File: config.mk
export PLATFORM = asap7
export DESIGN_NAME = seq_checker_ptab
export DESIGN_NICKNAME = d
export VERILOG_FILES = /design/src/rtl/seq_checker_pkg.sv /design/src/rtl/seq_checker_ptab.sv
export SDC_FILE = /design/constraint.sdc
export NUM_CORES = 1
export LEC_CHECK = 0
export ABC_AREA = 1
export BUFFER_PORTS_ARGS = -buffer_cell BUFx2_ASAP7_75t_R
export CORE_UTILIZATION = 58
export CORNER = BC
export CTS_BUF_LIST = BUFx16f_ASAP7_75t_R
export DETAILED_ROUTE_END_ITERATION = 8
export HOLD_SLACK_MARGIN = 3.0
export PLACE_DENSITY_LB_ADDON = 0.1
export SYNTH_ARGS = -nofsm -noshare
export SYNTH_HDL_FRONTEND = slang
export SYNTH_SLANG_ARGS = --single-unit
File: constraint.sdc
# times in ps, capacitances in fF
create_clock -name clk -period 900 [get_ports clk]
set_input_delay 45 -clock clk [delete_from_list [all_inputs] [get_ports clk]]
set_output_delay 45 -clock clk [all_outputs]
set_load 1 [all_outputs]
File: src/rtl/seq_checker_pkg.sv
// Shared types and default parameters for the sequence checker.
// The optional timeout is enabled with the CHECKER_TIMEOUT_EN macro.
package seq_checker_pkg;

  localparam int DEF_IN_W    = 10;
  localparam int DEF_DEPTH   = 11;
  localparam int DEF_CNT_W   = 8;
  localparam int DEF_TIMEOUT = 16;

  typedef enum logic [1:0] {
    ST_IDLE = 2'd0,
    ST_RUN  = 2'd1,
    ST_PASS = 2'd2,
    ST_FAIL = 2'd3
  } state_e;

  typedef enum logic {
    MODE_WAIT   = 1'b0,
    MODE_STRICT = 1'b1
  } mode_e;

endpackage

File: src/rtl/seq_checker_ptab.sv
// Pattern table: per-entry expected value and compare mask, plus the masked
// match of the monitored vector against the entry selected by rd_idx.
module seq_checker_ptab
  import seq_checker_pkg::*;
#(
  parameter int IN_W  = DEF_IN_W,
  parameter int DEPTH = DEF_DEPTH,
  parameter int AW    = $clog2(DEPTH)
) (
  input  logic            clk,
  input  logic            rst,
  input  logic            we,
  input  logic [AW-1:0]   addr,
  input  logic [IN_W-1:0] val,
  input  logic [IN_W-1:0] mask,
  input  logic [AW-1:0]   rd_idx,
  input  logic [IN_W-1:0] x,
  output logic            match
);

  logic [IN_W-1:0] r_val  [DEPTH];
  logic [IN_W-1:0] r_mask [DEPTH];
  logic            w_rd_ok;

  // NOTE: the table is reset explicitly because a zero mask (match-anything) after reset is observable behaviour.
  always_ff @(negedge clk or posedge rst) begin
    if (rst) begin
      for (int i = 0; i < DEPTH; i++) begin
        r_val[i]  <= '0;
        r_mask[i] <= '0;
      end
    end else if (we && (int'(addr) < DEPTH)) begin
      r_val[addr]  <= val;
      r_mask[addr] <= mask;
    end
  end

  assign w_rd_ok = (int'(rd_idx) < DEPTH);
  assign match   = w_rd_ok &&
                   ((x & r_mask[rd_idx]) == (r_val[rd_idx] & r_mask[rd_idx]));

endmodule

==> results_dict.tcl, run 1 <==
set metrics [dict create \
    initial_core_utilization_pct 59.3 \
    yosysUniqueCellTypes 29 \
    tritoncts.num_buffers 15 \
    dr.pass1.iters 4 \
    wire_per_inst_um 2.10 \
    die_x_um 19.9 \
    routed-wl-m4_um 614 \
    cp-start-kind "register" \
    grt_max_degree 101 \
    io_buffer_count 41 \
    fp.dieH_um 19.9 \
    timing.setup.tns_ps 0 \
    power.static_leakage_nw 94.1 \
    final_cell_utilization_of_the_core_pct 67.6 \
    placeableCoreArea_um2 313 \
    cts_hold_buffers 0 \
    critical_path.max_fanout 2 \
    power.sequential.fraction_pct 38.7 \
    most-common-layout-cells "INVx1, NAND2x1, DFFASRHQNx1, TIEHIx1, NOR2x1" \
    path_cells "INVx1 > NAND2x1 > AOI21x1 > NOR2x1 > NAND2x1 > AOI21x1 > NAND2x1 > AOI21x1 > NOR2x1 > NAND2x1 > NOR3x1 > BUFx2" \
    non_filler_instance_count_after_layout 1942 \
    drt-vias-per-instance 6.93 \
    run_status "complete, no violations" \
    startpoint_to_endpoint_class_of_the_critical_path "register to primary output" \
    finalClockSkew_ps 0 \
    flow.area_growth_from_synthesis_pct 13.9 \
    pin_slew_with_the_least_headroom_to_its_limit_ps 236 \
    m3_length_um 1960 \
    postRouteWirelength_um 4080 \
    post_dp_cell_area_um2 196 \
    number_of_synthesized_register_bits 220 \
    worstPathRequired_ps 855 \
    p_total_mw 1.21 \
    max-cap-violations 0 \
    vdd_ir_drop_max_v 0.00183 \
    synth_flop_cell "DFFASRHQNx1" \
    clkSlewWorstSetupHoldPaths_ps 8 \
    timing.final.setup_violations 0 \
    dp_hpwl_um 2440 \
    slew_headroom_pct 26.2 \
    yosys_warnings 1 \
    critPathMostFrequentCell "NAND2x1" \
    rsz_0062_raised_after_global_routing "false" \
    layout_setup_ws_ps 154 \
    final_antenna_net_count 0 \
    grt_first_pass_wirelength_um 6350 \
    slew_viol_final 0 \
    design.final.nets 1846 \
    cts_num_sinks 220 \
    cts_buffer_depth 3 \
    cell_count_after_synthesis 1379 \
    drt_first_iter_violations 280 \
    pwr_density_cell_nw_per_um2 5730 \
    io_pins 42 \
    timing.hold.ws_ps 46.8 \
    globalRouteTotalUtil_pct 12.8 \
    worst_skew_pair.late_latency_ps 62 \
    total_switching_power_mw 0.449 \
    detail_route.wirelength.m2_um 1400 \
    root_buffer "BUFx16f" \
    cts_resized 0 \
    synthArstFlopShare_pct 100 \
    post-cts-setup-buffers 0 \
    worst_ep_arrival_time_ps 701 \
    synth.cell_area_um2 186 \
    dieArea_um2 396 \
    finalWeightedCongestion 0.563 \
    cts_tree "done" \
    drc 0 \
    clock_power_share_pct 37.9 \
    antenna-diode-count 0 \
    hold_path_class "register to register" \
    numPlacedInstances 1699 \
    cts-htree-levels 1 \
    layout_commonest_cell "INVx1" \
    vias 13460 \
    netSwitchingFraction_pct 37.1 \
    critPathCaptureType "primary output" \
    cellInternalPower_mw 0.762 \
    yosysSeqAreaShare_pct 44.9 \
    rows 65 \
    grt-ovfl-total 0 \
    grt_pass1_vias 12689 \
    pwr-share-comb_pct 23.4 \
    stdcell_area_um2 211 \
    dp_slack_ps 187 \
    fillCellCount 1766 \
    timing_hold_violations_final 0 \
    critical_path.max_stage_delay_ps 38 \
    slowest_cp_cell "DFFASRHQNx1" \
    syn-mean-instance-area_um2 0.135 \
    post_route_cells_drive_above_1_share_pct 13.0 \
]
## synthesized netlist by cell type (3+ instances only)
cell type	count	area share, %
DFFASRHQNx1	220	45
AND3x1	3	0.14
NOR2x1	182	8.6
BUFx3	13	0.61
AOI21x1	100	6.3
AO21x1	138	6.5
NAND3x1	4	0.35
OAI21x1	57	3.6
INVx1	181	4.3
NOR3x1	3	0.26
BUFx6f	8	0.63
AOI221x1	4	0.44
BUFx4f	3	0.19
NAND2x1	228	11
OA21x2	132	7.3
AOI22x1	8	0.63
BUFx2	60	2.4
AND2x2	14	0.66
AOI211x1	8	0.75
## worst paths after layout
check / from / endpoint / slack, ps / cells past startpoint
worst max-delay path: r_val[42] / match / 154 / 12
worst min-delay path: r_val[94] / r_val[94] / 47 / 2
worst max register to register: r_val[55] / r_val[55] / 806 / 2
worst min register to register: r_val[94] / r_val[94] / 47 / 2
max in group asynchronous: rst / r_val[86] / 312 / 3
min in group asynchronous: rst / r_val[12] / 462 / 2
## registers in the layout, indices dropped and copies added (netlist names)
register	cells
r_val	110
r_mask	110
## critical path, delay by kind of cell, from the launching register on
family | cells | cell delay [ps]
AO/OA/AOI/OAI | 3 | 42
buffers and inverters | 2 | 27
flip-flops | 1 | 38
AND/OR/NAND/NOR | 7 | 80
## logic make-up (layout without fill, tap and decap cells)
kind of cell / after synthesis / count (layout) / synth area share [%]
AOI/OAI and AO/OA: 449 / 449 / 25.6
and+or+nand+nor: 437 / 437 / 21.0
buffers and inverters: 272 / 486 / 8.48
DFF: 220 / 220 / 44.9
other: 1 / 220 / 0.0236
## area by class of cell
class,instances,area [um2],share of cell area [%]
Sequential cell,220,83.4,39.4
Timing Repair Buffer,58,4.65,2.20
Multi-Input combinational cell,886,86.4,40.9
Inverter,184,8.25,3.90
Tie cell,220,9.62,4.55
Clock buffer,15,4.81,2.28
Tap cell,130,3.79,1.79
Clock inverter,229,10.5,4.96
## power groups by stage
stage	logic (mW)	registers [mW]	clock network (mW)
after floorplan	0.252	0.471	0.0732
after global placement	0.278	0.472	0.0732
after detailed placement	0.280	0.472	0.0732
after CTS	0.282	0.469	0.458
after global routing	0.297	0.472	0.488
final	0.284	0.469	0.458
## routing by layer
layer / track usage, % / part of all wire [%] / vias to the layer above
M7: 0 / 0 / -
M6: 0 / 0 / 0
M5: 3.35 / 2.3 / 0
M4: 4.43 / 15 / 136
M3: 25.2 / 48 / 1011
M2: 29.9 / 34 / 7327
M1: - / - / 4986
Power figures use the tool's default switching activity.
==> run 2: changes to the inputs <==
--- a/config.mk
+++ b/config.mk
@@ -5,7 +5,7 @@
 export SDC_FILE = /design/constraint.sdc
 export NUM_CORES = 1
 export LEC_CHECK = 0
-export ABC_AREA = 1
+export ABC_AREA = 0
 export BUFFER_PORTS_ARGS = -buffer_cell BUFx2_ASAP7_75t_R
 export CORE_UTILIZATION = 58
 export CORNER = BC
==> constraint.sdc (replaced) <==
# times in ps, capacitances in fF
create_clock -name clk -period 770 [get_ports clk]
set_input_delay 38.5 -clock clk [delete_from_list [all_inputs] [get_ports clk]]
set_output_delay 38.5 -clock clk [all_outputs]
set_load 1 [all_outputs]
==> run 2 against run 1 <==
Net effect: largest power group unchanged; non-clock buffer count rose by 1; combinational power rose by 18%; critical path depth fell by 3; global-route usage fell by 0.30 points; critical path type unchanged; utilization rose by 0.81 points; die area fell by 8.0%; clock power rose by 22%; synthesized cell count fell by 17%; routed wire length fell by 7.7%; cell area fell by 7.9%; synthesized area fell by 8.9%; first-iteration DRC count rose by 4.6%.
==> results_dict.tcl, run 2 <==
set metrics [dict create \
    run_status "complete, no violations" \
    timing.hold.worst.start "r_val[59]" \
    placeableCoreArea_um2 285 \
    drc 0 \
    final_antenna_net_count 0 \
    synth.cell_area_um2 169 \
    startpoint_to_endpoint_class_of_the_critical_path "register to primary output" \
    wire_per_inst_um 2.24 \
    timing.setup.tns_ps 0 \
    drt-vias-per-instance 7.39 \
    total_switching_power_mw 0.498 \
    cellInternalPower_mw 0.997 \
    critical_path.reg2reg.startpoint "r_val[12]" \
    fp.dieH_um 19.1 \
    detail_route.wirelength.m2_um 1270 \
    power.sequential.fraction_pct 40.2 \
    yosys.cell_count.top_type "NAND2x1" \
    synthArstFlopShare_pct 100 \
    cts_hold_buffers 0 \
    clock_power_share_pct 37.3 \
    netSwitchingFraction_pct 33.3 \
    synth_commonest_cells "NAND2x1, OA21x2, DFFASRHQNx1" \
    flow.area_growth_from_synthesis_pct 15.2 \
    clkSlewWorstSetupHoldPaths_ps 9 \
    yosysSeqAreaShare_pct 49.3 \
    hold_path_class "register to register" \
    io_buffer_count 41 \
    pwr-share-comb_pct 22.5 \
    antenna-diode-count 0 \
    timing_hold_violations_final 0 \
    synth_top_cells_by_area "DFFASRHQNx1, OA21x2, NAND2x1" \
    worst_skew_pair.late_latency_ps 62 \
    grt_pass1_vias 11252 \
    rows 62 \
    stdcell_area_um2 195 \
    startpoint "r_val[50]" \
    initial_core_utilization_pct 59.4 \
    die_x_um 19.1 \
    grt_max_degree 129 \
    dp_hpwl_um 2160 \
    cp-start-kind "register" \
    post_dp_cell_area_um2 179 \
    yosysUniqueCellTypes 24 \
    most-common-layout-cells "INVx1, NAND2x1, OA21x2, DFFASRHQNx1, TIEHIx1" \
    post-cts-setup-buffers 0 \
    m3_length_um 1830 \
    pin_slew_with_the_least_headroom_to_its_limit_ps 242 \
    critical_path.max_fanout 2 \
    timing.final.setup_violations 0 \
    power.static_leakage_nw 99.0 \
    netlist.top_cell.by_area "DFFASRHQNx1" \
    worst_ep_arrival_time_ps 679 \
    drt_first_iter_violations 293 \
    cts-htree-levels 1 \
    postRouteWirelength_um 3760 \
    design.final.nets 1591 \
    synth-xor-area-share_pct 0.948 \
    post_route_cells_drive_above_1_share_pct 27.1 \
    grt-ovfl-total 0 \
    cts_num_sinks 220 \
    max-cap-violations 0 \
    yosys.area_share.adder_pct 0 \
    fillCellCount 1570 \
    layout_commonest_cell "INVx1" \
    synth-compound-area-share_pct 24.8 \
    dieArea_um2 364 \
    share_of_the_synthesized_area_in_the_top_cell_type_pct 49.3 \
    tritoncts.num_buffers 15 \
    root_buffer "BUFx16f" \
    grt_first_pass_wirelength_um 5750 \
    yosys_warnings 1 \
    rsz_0062_raised_after_global_routing "false" \
    dr.pass1.iters 4 \
    critPathCaptureType "primary output" \
    cts_buffer_depth 3 \
    finalWeightedCongestion 0.562 \
    dominant_combinational_cell_family_by_area_after_synthesis "compound AO/OA/AOI/OAI gates" \
    finalClockSkew_ps 0 \
    vias 12408 \
    io_pins 42 \
    vdd_ir_drop_max_v 0.00278 \
    worstPathRequired_ps 732 \
    post_synth_and_or_nand_nor_area_fraction_pct 18.7 \
    p_total_mw 1.50 \
    number_of_synthesized_register_bits 220 \
    layout_top_registers "r_mask: 110 flops, r_val: 110 flops" \
    cts_tree "done" \
    routed-wl-m4_um 545 \
    slew_headroom_pct 24.4 \
    globalRouteTotalUtil_pct 12.5 \
    slew_viol_final 0 \
    synth_flop_cell "DFFASRHQNx1" \
    cell_count_after_synthesis 1139 \
    syn-mean-instance-area_um2 0.149 \
    cts_resized 0 \
    pwr_density_cell_nw_per_um2 7670 \
]
[run 2: layout make-up]
| type | count | area (um2) | area share (%) |
|---|---|---|---|
| clock buffers | 17 | 5.45 | 2.80 |
| clock inverters | 226 | 10.3 | 5.28 |
| inverters | 49 | 2.20 | 1.13 |
| multi-input cells | 765 | 75.2 | 38.6 |
| flip-flops and latches | 220 | 83.4 | 42.8 |
| well taps | 124 | 3.62 | 1.86 |
| tie cells | 220 | 9.62 | 4.94 |
| repair buffers | 59 | 5.04 | 2.59 |
[run 2: worst max-delay path, cell delays in order, from the launching register on]
cell         delay, ps
DFFASRHQNx1         45
NAND2x1              7
OA211x2             32
OR3x1               20
AO32x1              23
XOR2x2              20
AO22x1              20
OR4x1               31
AOI211x1            13
BUFx2               16
[run 2: worst paths after layout]
kind / endpoint / slack, ps / cells after the start
max reg2reg: r_val[12] / 677 / 2
min reg2reg: r_val[59] / 47 / 2
max: match / 53 / 9
min in group asynchronous: r_mask[63] / 368 / 2
min: r_val[59] / 47 / 2
max in group asynchronous: r_val[13] / 252 / 3
[run 2: logic make-up after synthesis]
| kind of cell | after synthesis |
|---|---|
| other cells | 1 |
| buf+inv | 153 |
| flops | 220 |
| simple gates | 361 |
| xor+xnor | 10 |
| compound gates | 394 |
[run 2: power groups by stage]
stage	Sequential, mW	Combinational (mW)	Clock (mW)
2_1_floorplan	0.603	0.308	0.0856
6_report	0.601	0.336	0.558
5_1_grt	0.605	0.350	0.592
3_3_place_gp	0.604	0.329	0.0856
3_5_place_dp	0.605	0.332	0.0856
4_1_cts	0.601	0.334	0.557
[run 2: stage by stage]
step	hold WS (ps)	setup WS (ps)	cells	utilization [%]
4_1_cts	47.2	50.9	1680	68.4
2_1_floorplan	45.8	142	1358	-
3_3_place_gp	46.7	122	1438	62.9
5_1_grt	48.0	43.2	1680	68.4
6_report	47.1	52.7	1680	68.4
3_5_place_dp	46.7	121	1438	62.9
[run 2: metal layers]
layer  vias to the layer above  GRT usage [%]  part of all wire (%)
M7                           -              0                     0
M6                           0              0                     0
M5                           0           4.01                   3.1
M4                         122           3.83                    14
M3                        1041           24.1                    49
M2                        6825           29.7                    34
M1                        4420              -                     -
==> run 3: changes to the inputs <==
--- a/config.mk
+++ b/config.mk
@@ -7,7 +7,9 @@
 export LEC_CHECK = 0
 export ABC_AREA = 0
 export BUFFER_PORTS_ARGS = -buffer_cell BUFx2_ASAP7_75t_R
-export CORE_UTILIZATION = 58
+export CELL_PAD_IN_SITES_DETAIL_PLACEMENT = 1
+export CELL_PAD_IN_SITES_GLOBAL_PLACEMENT = 1
+export CORE_UTILIZATION = 52
 export CORNER = BC
 export CTS_BUF_LIST = BUFx16f_ASAP7_75t_R
 export DETAILED_ROUTE_END_ITERATION = 8
==> run 3 against run 2 <==
Net effect: utilization fell by 7.6 points; critical path depth unchanged; first-iteration DRC count is 25% lower; sequential cell count unchanged.
==> results_dict.tcl, run 3 (same netlist as run 2, synthesis figures left out) <==
set metrics [dict create \
    finalWeightedCongestion 0.548 \
    power.static_leakage_nw 98.6 \
    design.final.nets 1593 \
    cts_tree "done" \
    drt-vias-per-instance 7.32 \
    slew_headroom_pct 37.5 \
    drt_first_iter_violations 221 \
    drc 0 \
    flow.area_growth_from_synthesis_pct 15.2 \
    cts_hold_buffers 0 \
    hold_path_class "register to register" \
    critPathCaptureType "primary output" \
    clkSlewWorstSetupHoldPaths_ps 8 \
    io_buffer_count 41 \
    worst_ep_arrival_time_ps 677 \
    rows 66 \
    pwr_density_cell_nw_per_um2 7680 \
    timing.hold.ws_ps 47.4 \
    root_buffer "BUFx16f" \
    fp.dieH_um 20.0 \
    antenna-diode-count 0 \
    non_filler_instance_count_after_layout 1692 \
    io_pins 42 \
    fillCellCount 2405 \
    cp-start-kind "register" \
    layout_commonest_cell "INVx1" \
    slew_viol_final 0 \
    startpoint_to_endpoint_class_of_the_critical_path "register to primary output" \
    initial_core_utilization_pct 52.8 \
    cts_num_sinks 220 \
    cts-htree-levels 1 \
    timing.final.setup_violations 0 \
    postRouteWirelength_um 4040 \
    layout_top_registers "r_mask: 110 flops, r_val: 110 flops" \
    grt_max_degree 86 \
    worst_skew_pair.late_latency_ps 60 \
    cts_buffer_depth 3 \
    max-cap-violations 0 \
    most-common-layout-cells "INVx1, NAND2x1, OA21x2, DFFASRHQNx1, TIEHIx1" \
    critical_path.max_fanout 2 \
    placeableCoreArea_um2 320 \
    final_antenna_net_count 0 \
    pin_slew_with_the_least_headroom_to_its_limit_ps 200 \
    grt_first_pass_wirelength_um 6260 \
    die_x_um 20.0 \
    tritoncts.num_buffers 15 \
    dp_slack_ps 123 \
    wire_per_inst_um 2.39 \
    globalRouteTotalUtil_pct 12.2 \
    post_route_cells_drive_above_1_share_pct 27.2 \
    layout_setup_ws_ps 54.4 \
    stdcell_area_um2 195 \
    post_dp_cell_area_um2 179 \
    dr.pass1.iters 4 \
    rsz_0062_raised_after_global_routing "false" \
    final_cell_utilization_of_the_core_pct 60.8 \
    vdd_ir_drop_max_v 0.00239 \
    grt-ovfl-total 0 \
    post-cts-setup-buffers 0 \
    dieArea_um2 401 \
    timing_hold_violations_final 0 \
    run_status "complete, no violations" \
    numPlacedInstances 1448 \
    timing.setup.tns_ps 0 \
    worstPathRequired_ps 732 \
    finalClockSkew_ps 0 \
    p_total_mw 1.50 \
    cts_resized 0 \
    grt_pass1_vias 12081 \
    dp_hpwl_um 2280 \
    vias 12387 \
]
==> run 3: cell types whose count changed in the layout (fill, tap and decap cells not counted) <==
cell          delta
BUFx6f           -3
INVx1            +1
INVx2            +3
CKINVDCx9p33     -1
BUFx3            +5
INVx3            -1
==> run 3: routing by layer <==
metal	vias to the layer above	track usage [%]	wire length (um)
M7	-	0	0
M6	0	0	0
M5	0	3.85	126
M4	132	4.12	493
M3	848	24.3	1990
M2	6981	27.8	1430
M1	4426	-	-
==> run 3: layout make-up <==
type / count / area (um2) / area share [%]
clock inverters: 228 / 10.0 / 5.15
multi-input cells: 765 / 75.2 / 38.6
flip-flops and latches: 220 / 83.4 / 42.8
clock buffers: 17 / 5.45 / 2.80
inverters: 49 / 2.20 / 1.13
tie cells: 220 / 9.62 / 4.94
well taps: 132 / 3.85 / 1.98
repair buffers: 61 / 5.04 / 2.59
==> run 3: worst paths after layout <==
kind	start	endpoint	depth (start not counted)	slack (ps)
setup / recovery	r_val[91]	match	9	54
hold / removal	r_mask[2]	r_mask[2]	2	47
setup reg to reg	r_mask[75]	r_mask[75]	2	677
hold reg to reg	r_mask[2]	r_mask[2]	2	47
max in group asynchronous	rst	r_val[41]	3	263
min in group asynchronous	rst	r_mask[93]	2	385
==> run 3: report_power, final <==
| group | total, mW | internal, mW | switching, mW |
|---|---|---|---|
| clock network | 0.558 | 0.267 | 0.291 |
| logic | 0.337 | 0.198 | 0.139 |
| registers | 0.601 | 0.530 | 0.0711 |
==> run 3: worst max-delay path, cell delays in order (launching register included) <==
cell,delay (ps)
DFFASRHQNx1,46
NAND2x1,7
OA211x2,28
OR3x1,20
AO32x1,23
XOR2x2,20
AO22x1,19
OR4x1,33
AOI211x1,15
BUFx2,17
